File: config.mk
export PLATFORM = ihp-sg13g2
export DESIGN_NAME = matriz_scan
export DESIGN_NICKNAME = d
export VERILOG_FILES = /design/src/rtl/matriz_pkg.sv /design/src/rtl/matriz_lane_mapper.sv /design/src/rtl/matriz_scan.sv
export SDC_FILE = /design/constraint.sdc
export NUM_CORES = 1
export LEC_CHECK = 0
export ABC_CLOCK_PERIOD_IN_PS = 2000
export BUFFER_PORTS_ARGS = -buffer_cell sg13g2_buf_2
export CORE_ASPECT_RATIO = 1.5
export CORE_MARGIN = 20
export CORE_UTILIZATION = 47
export DETAILED_ROUTE_END_ITERATION = 6
export PLACE_DENSITY = 0.74
export SLEW_MARGIN = 20
export SYNTH_ARGS = -nofsm -noshare
export SYNTH_HDL_FRONTEND = slang
export SYNTH_SLANG_ARGS = --single-unit
File: constraint.sdc
create_clock -name MatrizScan_CLOCK_50 -period 2 [get_ports MatrizScan_CLOCK_50]
set_clock_uncertainty 0.1 [all_clocks]
set_input_delay 0.3 -clock MatrizScan_CLOCK_50 [delete_from_list [all_inputs] [get_ports MatrizScan_CLOCK_50]]
set_output_delay 0.3 -clock MatrizScan_CLOCK_50 [all_outputs]
set_load 0.01 [all_outputs]
File: src/rtl/matriz_pkg.sv
// Shared constants and helpers for the LED-matrix framebuffer/scanner.
package matriz_pkg;

  localparam int DATAWIDTH_DEF = 8;
  localparam int ROWS_DEF      = 8;
  localparam int LANES_DEF     = 4;
  localparam int CW_DEF        = 3;

  // Bits needed to index n items; never less than one bit.
  function automatic int col_width(input int n);
    return (n <= 2) ? 1 : $clog2(n);
  endfunction

  // Reference lane-to-frame mapping for the default geometry.
  // Row r, column c is the OR of bit r of every lane placed at column c.
  function automatic logic [ROWS_DEF*DATAWIDTH_DEF-1:0] map_lanes(
    input logic [LANES_DEF*ROWS_DEF-1:0] lanes,
    input logic [LANES_DEF*CW_DEF-1:0]   pos
  );
    logic [ROWS_DEF*DATAWIDTH_DEF-1:0] f;
    logic [LANES_DEF*ROWS_DEF-1:0]     l;
    logic [LANES_DEF*CW_DEF-1:0]       p;
    int c;
    f = '0;
    for (int k = 0; k < LANES_DEF; k++) begin
      p = pos >> (k * CW_DEF);
      c = int'(p[CW_DEF-1:0]);
      if (c < DATAWIDTH_DEF) begin
        for (int r = 0; r < ROWS_DEF; r++) begin
          l = lanes >> (k * ROWS_DEF + r);
          f = f | ((ROWS_DEF*DATAWIDTH_DEF)'(l[0]) << (r * DATAWIDTH_DEF + c));
        end
      end
    end
    return f;
  endfunction

endpackage

File: src/rtl/matriz_lane_mapper.sv
// Combinational placement of column-lane words into a full row-major frame.
module matriz_lane_mapper
  import matriz_pkg::*;
#(
  parameter int DATAWIDTH = DATAWIDTH_DEF,
  parameter int ROWS      = ROWS_DEF,
  parameter int LANES     = LANES_DEF,
  parameter logic [LANES*col_width(DATAWIDTH)-1:0] LANE_POS = {3'd7, 3'd6, 3'd1, 3'd0}
) (
  input  logic [LANES*ROWS-1:0]     lanes,
  output logic [ROWS*DATAWIDTH-1:0] frame
);

  localparam int CW = col_width(DATAWIDTH);

  // Each frame bit ORs the matching row bit of every lane placed at its column;
  // lanes positioned beyond the matrix width never match any column.
  genvar gi, gc, gk;
  generate
    for (gi = 0; gi < ROWS; gi++) begin : g_row
      for (gc = 0; gc < DATAWIDTH; gc++) begin : g_col
        logic [LANES-1:0] hit;
        for (gk = 0; gk < LANES; gk++) begin : g_lane
          assign hit[gk] = lanes[gk*ROWS+gi] & (LANE_POS[gk*CW +: CW] == CW'(gc));
        end
        assign frame[gi*DATAWIDTH+gc] = |hit;
      end
    end
  endgenerate

endmodule

File: src/rtl/matriz_scan.sv
// Double-buffered LED-matrix framebuffer with multiplexed row scanner.
// New frames are staged in a back buffer and swapped to the front only at
// frame boundaries so a partial frame is never shown.
module matriz_scan
  import matriz_pkg::*;
#(
  parameter int DATAWIDTH = DATAWIDTH_DEF,
  parameter int ROWS      = ROWS_DEF,
  parameter int LANES     = LANES_DEF,
  parameter logic [LANES*col_width(DATAWIDTH)-1:0] LANE_POS = {3'd7, 3'd6, 3'd1, 3'd0},
  parameter int SCAN_DIV  = 50000
) (
  input  logic                      MatrizScan_CLOCK_50,
  input  logic                      MatrizScan_RESET_InHigh,
  input  logic [LANES*ROWS-1:0]     MatrizScan_Lane_In,
  input  logic                      MatrizScan_LoadValid_In,
  output logic                      MatrizScan_LoadReady_Out,
  input  logic                      MatrizScan_Blank_In,
  output logic [ROWS-1:0]           MatrizScan_RowSel_Out,
  output logic [DATAWIDTH-1:0]      MatrizScan_Col_Out,
  output logic [ROWS*DATAWIDTH-1:0] MatrizScan_Frame_Out,
  output logic                      MatrizScan_FrameDone_Out
);

  localparam int RW = col_width(ROWS);
  localparam int PW = col_width(SCAN_DIV);

  logic                      clk;
  logic                      rst;
  logic [ROWS*DATAWIDTH-1:0] mapped;
  logic [ROWS*DATAWIDTH-1:0] back_reg;
  logic [ROWS*DATAWIDTH-1:0] front_reg;
  logic                      pending_reg;
  logic [RW-1:0]             row_reg;
  logic [PW-1:0]             presc_reg;
  logic                      blank_reg;
  logic                      frame_done_reg;
  logic                      accept;
  logic                      row_tick;
  logic                      frame_end;
  logic [DATAWIDTH-1:0]      front_rows [ROWS];

  assign clk = MatrizScan_CLOCK_50;
  assign rst = MatrizScan_RESET_InHigh;

  matriz_lane_mapper #(
    .DATAWIDTH (DATAWIDTH),
    .ROWS      (ROWS),
    .LANES     (LANES),
    .LANE_POS  (LANE_POS)
  ) u_mapper (
    .lanes (MatrizScan_Lane_In),
    .frame (mapped)
  );

  // Handshake and scan timing decode.
  always_comb begin
    accept    = MatrizScan_LoadValid_In && !pending_reg;
    row_tick  = (presc_reg == PW'(SCAN_DIV - 1));
    frame_end = row_tick && (row_reg == RW'(ROWS - 1));
  end

  // Buffers, pending flag, prescaler, row counter and registered status.
  always_ff @(posedge clk or posedge rst) begin
    if (rst) begin
      back_reg       <= '0;
      front_reg      <= '0;
      pending_reg    <= 1'b0;
      row_reg        <= '0;
      presc_reg      <= '0;
      blank_reg      <= 1'b0;
      frame_done_reg <= 1'b0;
    end else begin
      presc_reg <= row_tick ? '0 : presc_reg + PW'(1);
      if (row_tick) begin
        row_reg <= frame_end ? '0 : row_reg + RW'(1);
      end
      if (accept) begin
        back_reg <= mapped;
      end
      // A swap needs a frame already pending before this edge; an accept
      // on the frame-end edge only arms the next frame boundary.
      if (frame_end && pending_reg) begin
        front_reg   <= back_reg;
        pending_reg <= 1'b0;
      end else if (accept) begin
        pending_reg <= 1'b1;
      end
      frame_done_reg <= frame_end;
      blank_reg      <= MatrizScan_Blank_In;
    end
  end

  // Row-sliced view of the front buffer and one-hot row decode.
  genvar gi;
  generate
    for (gi = 0; gi < ROWS; gi++) begin : g_out
      assign front_rows[gi]            = front_reg[gi*DATAWIDTH +: DATAWIDTH];
      assign MatrizScan_RowSel_Out[gi] = (row_reg == RW'(gi));
    end
  endgenerate

  // Output drive: blanking forces the column word to zero without pausing the scan.
  always_comb begin
    MatrizScan_LoadReady_Out = !pending_reg;
    MatrizScan_Col_Out       = blank_reg ? '0 : front_rows[row_reg];
    MatrizScan_Frame_Out     = front_reg;
    MatrizScan_FrameDone_Out = frame_done_reg;
  end

endmodule

==> impl_results.md, run 1 <==
- Hold path endpoint: back_reg[14]
- Status: complete, but fails checks
- WL final: 13.1 mm
- WP data required: 1600 ps
- CP Capture Type: output pin
- Critical R2R Capture: MatrizScan_Frame_Out[15]
- Share of cells above drive strength 1: 0.245
- Pre-CTS WS: 255 ps
- GRT Total Usage: 0.0690
- Hold/Removal Path Class: in -> reg
- Chip height: 189 µm
- Total gr overflow: 0
- Yosys Warn Count: 1
- Slew margin rel.: 0.846
- Ant diodes: 0
- Sink Count: 86
- Largest net degree at the start of global routing: 17
- Tcrit/Tclk final: 0.917
- Hold Path Origin: MatrizScan_Lane_In[17]
- Final non-filler cell total: 420
- Setup Viol. Count Final: 0
- Root buffer cell: buf_8
- Tap cells: 0
- Final hold vios: 0
- CP Class: reg -> out
- R2R depth: 6
- Setup TNS: 0 ps
- Width of the die: 139 µm
- CTS Buffer Depth: 2
- Via count: 2380
- Top cells by count, synth: dfrbpq_1, mux2_1, buf_1
- RSZ-0062 raised after global routing: no
- Internal reg-to-reg setup slack: 230 ps
- I/O Buffers: 81
- Vias in the first global route: 2599
- Initial Utilization: 0.489
- Synth Register Bits: 86
- CTS H-tree lvls: 4
- Slew Viols, Final: 0
- Worst path arrival time: 1430 ps
- RR Startpoint: presc_reg[0]
- Later-pin clock latency in the skew report: 290 ps
- CTS tree: done
- DR vias/cell: 5.67
- Filler cell count: 696
- Area contributors post-synth: dfrbpq_1, mux2_1, buf_1
- Post-synth top flop: dfrbpq_1
- Post-synthesis sequential area ratio: 0.607
- Dpl cells: 392
- Max cap viols: 0
- Clock-pin slew on the worst setup and hold paths: 30 ps
- Layout area overhead: 23.6%
- Worst IR drop on VDD: 5.75 mV
- Minimum clock period: 1830 ps
- Residual DRC count: 0
- Syn Area/Cell: 23.7 µm²
- DRT Pass-1 Iters: 4
- Yosys top cell by area: dfrbpq_1
- Netlist cell types: 24
- Post-synthesis cell count: 293
- Cell with the most instances after synthesis: dfrbpq_1
- Die area: 26300 µm²
- Worst Hold Depth: 2
- Nets: 448
- Drt wl/cell: 31.1 µm
- Pwr dens: 499 nW/µm²
- Critical-path maximum fanout: 8
- Hpwl dp: 10.7 mm
- Yosys top cell area share: 0.607
- Final setup margin: 167 ps
- Row Count: 38
- Startpoint Class: flop
- Syn Std Cell Area: 6950 µm²
- Worst-margin pin slew: 386 ps
- Final ANT Viol Nets: 0
- Violated checks: fanout limit
- Leakage: 415 nW
- Num CTS Buffers: 17
- Max-fanout violation count: 1
- Antenna violations before repair: 0
- First-pass GRT wire length: 19.4 mm
- Max Fclk: 545 MHz
- 1st-iter DRT viols: 100
- Core footprint: 14200 µm²
- IO Count: 118
- GPL Wtd Cong: 0.592
- Postcts setup bufs: 0
## per-stage QoR
step                      utilization  total power [W]  hold WS [ps]  cell area [µm²]
after global routing            0.604          0.00438          73.2             8580
after detailed placement        0.546          0.00256           183             7760
final                           0.604          0.00428          92.3             8580
after floorplan                     -          0.00253           164             7200
after CTS                       0.604          0.00430          76.8             8580
after global placement          0.546          0.00256           180             7760
## per-layer routing
layer / part of all wire / routed length [µm] / track usage / vias to the layer above
Metal5: 0 / 0 / 0 / -
Metal1: - / - / - / 1279
Metal2: 0.57 / 7430 / 0.184 / 1078
Metal4: 0.014 / 189 / 0 / 0
Metal3: 0.42 / 5450 / 0.102 / 23
## worst max-delay path, stage by stage (launching register included)
cell and delay [ps]:
dfrbpq_1 210, buf_1 210, buf_2 220, mux4_1 260
nand2_1 50, a21oi_1 90, buf_2 100
## cells by family (layout without fill, tap and decap cells)
| kind of cell | Yosys count | after routing | share of synthesized area |
|---|---|---|---|
| AOI/OAI and AO/OA | 7 | 7 | 0.00993 |
| xor gates and xnor gates | 15 | 15 | 0.0313 |
| buffers and inverters | 57 | 149 | 0.0656 |
| DFF | 86 | 86 | 0.607 |
| muxes | 74 | 74 | 0.216 |
| other | 1 | 36 | 0.00104 |
| and+or+nand+nor | 53 | 53 | 0.0692 |
## placed cells by master (no fill, tap or decap), types with 2 or more instances in the layout
| cell type | n |
|---|---|
| xor2_1 | 4 |
| or2_1 | 3 |
| nor4_1 | 2 |
| nor3_1 | 11 |
| nand3_1 | 7 |
| nand4_1 | 5 |
| mux4_1 | 8 |
| nand2b_1 | 2 |
| and2_1 | 3 |
| xnor2_1 | 11 |
| inv_1 | 17 |
| buf_1 | 29 |
| nand2_1 | 13 |
| mux2_1 | 66 |
| dfrbpq_1 | 86 |
| buf_2 | 84 |
| buf_16 | 16 |
| tielo | 36 |
| a21oi_1 | 6 |
| nor2_1 | 4 |
## how the worst max path moves through the flow
stage,cells past startpoint,to,startpoint
final,6,MatrizScan_Col_Out[1],row_reg[0]
after global routing,6,MatrizScan_Col_Out[0],row_reg[1]
after floorplan,6,MatrizScan_Frame_Out[56],presc_reg[0]
after CTS,6,MatrizScan_Col_Out[1],row_reg[0]
after global placement,6,MatrizScan_Frame_Out[15],presc_reg[0]
after detailed placement,6,MatrizScan_Frame_Out[15],presc_reg[0]
## power breakdown
part           switching [W]  internal (W)
Clock               0.000528       0.00121
Sequential         0.0000281       0.00241
Combinational      0.0000543     0.0000581
## timing repair
action	4_1_cts	5_1_grt
hold endpoints to repair	1	0
hold buffers	1	0
endpoints found under the setup margin	0	3
resized for setup	0	1
## layout make-up
class,instances,area [µm²],share of cell area
Timing Repair Buffer,114,989,0.115
Multi-Input combinational cell,149,2270,0.264
Inverter,8,45.4,0.00529
Clock buffer,17,749,0.0873
Clock inverter,10,54.4,0.00634
Tie cell,36,261,0.0304
Sequential cell,86,4210,0.491
Note: power is estimated with default switching activity, not from simulation.
==> inputs of run 2 (changes only) <==
Settings changed: ABC_AREA set to 1, PLACE_DENSITY 0.74 to 0.75.
==> run 2 against run 1 <==
The run still ends with fanout limit unresolved; first-iteration DRC count rose by 7.0%; hold slack worse by 13 ps; flip-flop and latch count is the same; critical path type unchanged; routed wire length up 3.8%; clock power hardly changed; critical path depth up 2; count of clock-buffer cells in the layout unchanged; synthesized area fell by 2.2%; via count rose by 8.1%; worst setup slack lost 60 ps.
==> impl_results.md, run 2 <==
- Status: complete, but fails checks
- Violated checks: fanout limit
- Yosys top cell by area: dfrbpq_1
- Placed cell area: 7700 µm² (-0.79%)
- Netlist cell types: 23 (-4.2%)
- First-pass GRT wire length: 20.1 mm (+3.3%)
- Root buffer cell: buf_8
- GRT Total Usage: 0.0727 (+0.00374)
- Hold Path Origin: MatrizScan_Lane_In[1]
- Minimum clock period: 1890 ps (+60.2 ps)
- Final hold vios: 0 (unchanged)
- Synth Register Bits: 86 (unchanged)
- Largest net degree at the start of global routing: 17 (unchanged)
- Layout area overhead: 25.4%
- Die area: 25900 µm² (-1.7%)
- Hold path endpoint: back_reg[8]
- Leakage: 409 nW (-1.6%)
- Internal reg-to-reg setup slack: 220 ps (about the same)
- Area contributors post-synth: dfrbpq_1, mux2_1, buf_1
- WP data required: 1600 ps (about the same)
- Worst path arrival time: 1490 ps (+60 ps)
- Sink Count: 86 (unchanged)
- Syn Std Cell Area: 6790 µm² (-2.2%)
- Yosys top cell area share: 0.620 (+0.0138)
- Nets: 501 (+12%)
- Initial Utilization: 0.483 (-0.00617)
- Clock-pin slew on the worst setup and hold paths: 30 ps (about the same)
- Max-fanout violation count: 1 (unchanged)
- CP Capture Type: output pin
- Hold/Removal Path Class: in -> reg
- Worst Hold Depth: 3 (+1)
- Post-synthesis sequential area ratio: 0.620 (+0.0138)
- Commonest non-fill, non-tap cells in the layout: dfrbpq_1, buf_2, mux2_1
- R2R depth: 9 (+3)
- Critical R2R Capture: presc_reg[15]
- Num CTS Buffers: 17 (unchanged)
- Final non-filler cell total: 473 (+13%)
- Tcrit/Tclk final: 0.947 (+0.0301)
- Final ANT Viol Nets: 0 (unchanged)
- Via count: 2572 (+8.1%)
- CTS H-tree lvls: 4 (unchanged)
- Final instance area: 8520 µm² (-0.74%)
- Total gr overflow: 0 (unchanged)
- Worst IR drop on VDD: 4.46 mV (-22%)
- Row Count: 38 (unchanged)
- Post-synthesis cell count: 341 (+16%)
- 1st-iter DRT viols: 107 (+7.0%)
- Drt wl/cell: 28.7 µm (-7.9%)
- Ant diodes: 0 (unchanged)
- CP Class: reg -> out
- I/O Buffers: 81 (unchanged)
- Slew margin rel.: 0.876 (+0.0296)
- RR Startpoint: presc_reg[0]
- Setup TNS: 0 ps (unchanged)
- Post-CTS Resized: 0 (unchanged)
- Critical-path maximum fanout: 5 (-3)
- Chip height: 187 µm (-0.88%)
- DRT Pass-1 Iters: 4 (unchanged)
- Cell with the most instances after synthesis: dfrbpq_1
- Post-synth top flop: dfrbpq_1
- Register area: 4210 µm² (unchanged)
- Startpoint Class: flop
- Setup Viol. Count Final: 0 (unchanged)
- Later-pin clock latency in the skew report: 290 ps (about the same)
- Filler cell count: 696 (unchanged)
- Residual DRC count: 0 (unchanged)
- Worst-margin pin slew: 312 ps (-74.3 ps)
- Pwr dens: 545 nW/µm² (+9.1%)
- Yosys Warn Count: 1 (unchanged)
- Hpwl dp: 10.9 mm (+2.1%)
- CTS Buffer Depth: 2 (unchanged)
- Antenna violations before repair: 0 (unchanged)
- Tap cells: 0 (unchanged)
- Core footprint: 14100 µm² (-0.97%)
- Syn Area/Cell: 19.9 µm² (-16%)
- Share of cells above drive strength 1: 0.228 (-0.0169)
- GPL Wtd Cong: 0.592 (about the same)
- CP startpoint: row_reg[1]
- Multi-input logic area: 2060 µm² (-9.1%)
- Dpl cells: 445 (+14%)
- Most common cell after layout, fill and taps aside: dfrbpq_1
- IO Count: 118 (unchanged)
- Width of the die: 138 µm (-0.79%)
- CTS tree: done
- WL final: 13.6 mm (+3.8%)
- Slew Viols, Final: 0 (unchanged)
- Top cells by count, synth: dfrbpq_1, buf_1, mux2_1
- DR vias/cell: 5.44 (-4.0%)
- Max cap viols: 0 (unchanged)
- RSZ-0062 raised after global routing: no
- Max Fclk: 528 MHz (-3.2%)
- Vias in the first global route: 2664 (+2.5%)
==> run 2: cell count changes after synthesis, sizes merged, moves of 6 or more <==
cell / delta
a21oi: +8
a221oi: +8
a22oi: +8
inv: +24
mux2: -20
mux4: -8
nand2: +14
nor2: +22
o21ai: +13
xnor2: -6
==> run 2: critical path, stage by stage, from the launching register on <==
cell and delay, ps:
dfrbpq_1 220, inv_1 80, nor2_1 190, buf_1 180, nand2_1 60, nand2_1 40, a221oi_1 50, a221oi_1 240
buf_2 150
==> run 2: metal layers <==
metal / global-route usage / wire length [µm] / up-vias / share of wire
Metal2: 0.193 / 7560 / 1118 / 0.56
Metal4: 0.00372 / 327 / 0 / 0.024
Metal3: 0.105 / 5680 / 51 / 0.42
Metal1: - / - / 1403 / -
Metal5: 0 / 0 / - / 0
==> run 2: kinds of logic (layout without fill, tap and decap cells) <==
family,Yosys count,after routing,synth area share
DFF,86,86,0.620
AOI/OAI and AO/OA,44,44,0.0681
other,1,36,0.00107
and+or+nand+nor,79,79,0.0978
buffers and inverters,78,175,0.0748
muxes,46,46,0.123
xor gates and xnor gates,7,7,0.0150
==> run 2: worst max path at each step <==
stage,end,slack (ps)
global route,MatrizScan_Col_Out[7],7
floorplan,presc_reg[15],500
detailed placement,presc_reg[15],260
finish,MatrizScan_Col_Out[7],110
global placement,presc_reg[15],390
CTS,MatrizScan_Col_Out[7],110
==> run 2: metrics by stage <==
step | hold WS (ps) | utilization | worst slack [ps] | total power (W)
finish | 79.7 | 0.606 | 107 | 0.00464
global route | 72.1 | 0.606 | 6.90 | 0.00477
CTS | 66.5 | 0.606 | 108 | 0.00466
detailed placement | 180 | 0.547 | 262 | 0.00292
global placement | 168 | 0.547 | 386 | 0.00290
floorplan | 158 | - | 503 | 0.00284
==> run 2: what timing repair did <==
action,in CTS,in global routing
endpoints found under the setup margin,0,0
hold buffers,1,0
endpoints found under the hold margin,1,0
setup buffers,0,0
==> run 2: area by class of cell <==
class	instances	area share
clock inverters	10	0.00639
tie cells	36	0.0307
repair buffers	116	0.118
flip-flops and latches	86	0.495
clock buffers	17	0.0880
multi-input cells	176	0.242
inverters	32	0.0207
==> run 2: report_power, final <==
group / switching [W] / internal (W) / total [W]
registers: 0.0000717 / 0.00261 / 0.00268
clock network: 0.000528 / 0.00121 / 0.00174
logic: 0.000101 / 0.000122 / 0.000222
total: 0.000700 / 0.00394 / 0.00464
==> inputs of run 3 (changes only) <==
Settings changed: PLACE_DENSITY 0.75 to 0.86, REMOVE_ABC_BUFFERS set to 1.
==> run 3 against run 2 <==
The run still ends with fanout limit unresolved; cell count down 0.42%; first-iteration DRC count up 66%; utilization about the same; highest routed layer unchanged.
==> impl_results.md, run 3 (synthesis gave the netlist of run 2 again) <==
- Root buffer cell: buf_8
- CP Class: reg -> out
- Residual DRC count: 0 (unchanged)
- Minimum clock period: 1800 ps (-93.2 ps)
- Postcts setup bufs: 0 (unchanged)
- CTS hold repair buffers: 1 (unchanged)
- Violated checks: fanout limit
- Internal reg-to-reg setup slack: 270 ps (+50 ps)
- Max cap viols: 0 (unchanged)
- Multi-input logic area: 2060 µm² (unchanged)
- Worst IR drop on VDD: 4.82 mV (+8.2%)
- CTS tree: done
- Final setup margin: 200 ps (+93.2 ps)
- Largest net degree at the start of global routing: 17 (unchanged)
- DR vias/cell: 5.71 (+5.1%)
- Metal3 WL: 5.65 mm (-0.48%)
- Width of the die: 138 µm (unchanged)
- Core footprint: 14100 µm² (unchanged)
- Hold/Removal Path Class: in -> reg
- Setup Viol. Count Final: 0 (unchanged)
- Final ANT Viol Nets: 0 (unchanged)
- CP Capture Type: output pin
- Critical-path maximum fanout: 8 (+3)
- Later-pin clock latency in the skew report: 300 ps (about the same)
- IO Count: 118 (unchanged)
- Status: complete, but fails checks
- RR Startpoint: presc_reg[14]
- Metal2 WL: 7.72 mm (+2.1%)
- Hold Path Origin: MatrizScan_Lane_In[9]
- Clock-pin slew on the worst setup and hold paths: 30 ps (about the same)
- 1st-iter DRT viols: 178 (+66%)
- Chip height: 187 µm (unchanged)
- Row Count: 38 (unchanged)
- WL final: 13.7 mm (+1.1%)
- DRT Pass-1 Iters: 4 (unchanged)
- Hold path endpoint: back_reg[9]
- I/O Buffers: 81 (unchanged)
- Register area: 4210 µm² (unchanged)
- WP data required: 1600 ps (about the same)
- DR top layer: Metal4
- Tcrit/Tclk final: 0.900 (-0.0466)
- Pwr dens: 545 nW/µm² (+0.14%)
- Most common cell after layout, fill and taps aside: dfrbpq_1
- WL Metal4: 345 µm (+5.5%)
- Nets: 499 (-0.40%)
- RSZ-0062 raised after global routing: no
- Vias in the first global route: 2869 (+7.7%)
- Total gr overflow: 0 (unchanged)
- Layout area overhead: 25.4% (about the same)
- CP startpoint: row_reg[1]
- Drt wl/cell: 29.1 µm (+1.6%)
- Initial Utilization: 0.483 (unchanged)
- Final instance area: 8520 µm² (about the same)
- Critical R2R Capture: MatrizScan_Frame_Out[30]
- Die area: 25900 µm² (unchanged)
- GPL Wtd Cong: 0.528 (-11%)
- Hpwl dp: 10.9 mm (-0.26%)
- Worst-margin pin slew: 269 ps (-42.5 ps)
- Via count: 2691 (+4.6%)
- Ant diodes: 0 (unchanged)
- Share of cells above drive strength 1: 0.227 (-0.00115)
- Filler cell count: 689 (-1.0%)
- Tap cells: 0 (unchanged)
- Slew margin rel.: 0.893 (+0.0170)
- Worst Hold Depth: 3 (unchanged)
- Sink Count: 86 (unchanged)
- Post-CTS Resized: 0 (unchanged)
- Slew Viols, Final: 0 (unchanged)
- Pre-CTS WS: 273 ps (+11.7 ps)
- Leakage: 410 nW (+0.33%)
- R2R depth: 8 (-1)
- Placed cell area: 7700 µm² (about the same)
- Num CTS Buffers: 17 (unchanged)
- First-pass GRT wire length: 20.8 mm (+3.8%)
- CTS Buffer Depth: 2 (unchanged)
- CTS H-tree lvls: 4 (unchanged)
- GRT Total Usage: 0.0741 (+0.00138)
- Commonest non-fill, non-tap cells in the layout: dfrbpq_1, buf_2, mux2_1
- Startpoint Class: flop
- Final hold vios: 0 (unchanged)
- Worst path arrival time: 1400 ps (-90 ps)
- Max-fanout violation count: 1 (unchanged)
- Max Fclk: 555 MHz (+5.2%)
- Antenna violations before repair: 0 (unchanged)
==> run 3: cell types whose count changed in the layout (fill, tap and decap cells not counted), sizes merged <==
| cell | previous run | this run |
|---|---|---|
| buf | 132 | 130 |
==> run 3: layout make-up <==
cell class	instances	area share
clock inverter	10	0.00639
multi-input combinational	176	0.242
sequential	86	0.495
clock buffer	17	0.0880
inverter	32	0.0205
timing repair buffer	114	0.118
tie	36	0.0307
==> run 3: metal layers <==
layer   vias to the layer above  global-route usage
Metal2                     1218               0.198
Metal4                        0             0.00354
Metal1                     1402                   -
Metal3                       71               0.107
Metal5                        -                   0
==> run 3: through the flow <==
step                      std cells  TNS, ps  total power, W   util  hold WS (ps)
final                           471        0         0.00464  0.606          81.7
after global routing            471        0         0.00477  0.606          60.6
after CTS                       471        0         0.00466  0.606          69.4
after detailed placement        443        0         0.00292  0.547           178
after global placement          443        0         0.00290  0.547           168
after floorplan                 330   -18320         0.00284      -           158
==> run 3: critical path: stages, from the launching register on <==
cell and delay, ps:
dfrbpq_1 220, inv_1 70, nor2_1 80, buf_1 220, a22oi_1 140, and2_1 100
a221oi_1 140, buf_2 120
==> run 3: report_power, final <==
group / total (W) / switching, W / internal (W)
sequential: 0.00268 / 0.0000724 / 0.00261
clock: 0.00174 / 0.000530 / 0.00121
combinational: 0.000225 / 0.000102 / 0.000123
==> run 3: worst max path at each step <==
stage,to,depth (start not counted)
finish,MatrizScan_Col_Out[0],7
global route,MatrizScan_Col_Out[1],8
CTS,MatrizScan_Col_Out[0],7
detailed placement,presc_reg[15],9
global placement,MatrizScan_Frame_Out[48],8
floorplan,MatrizScan_Frame_Out[17],6
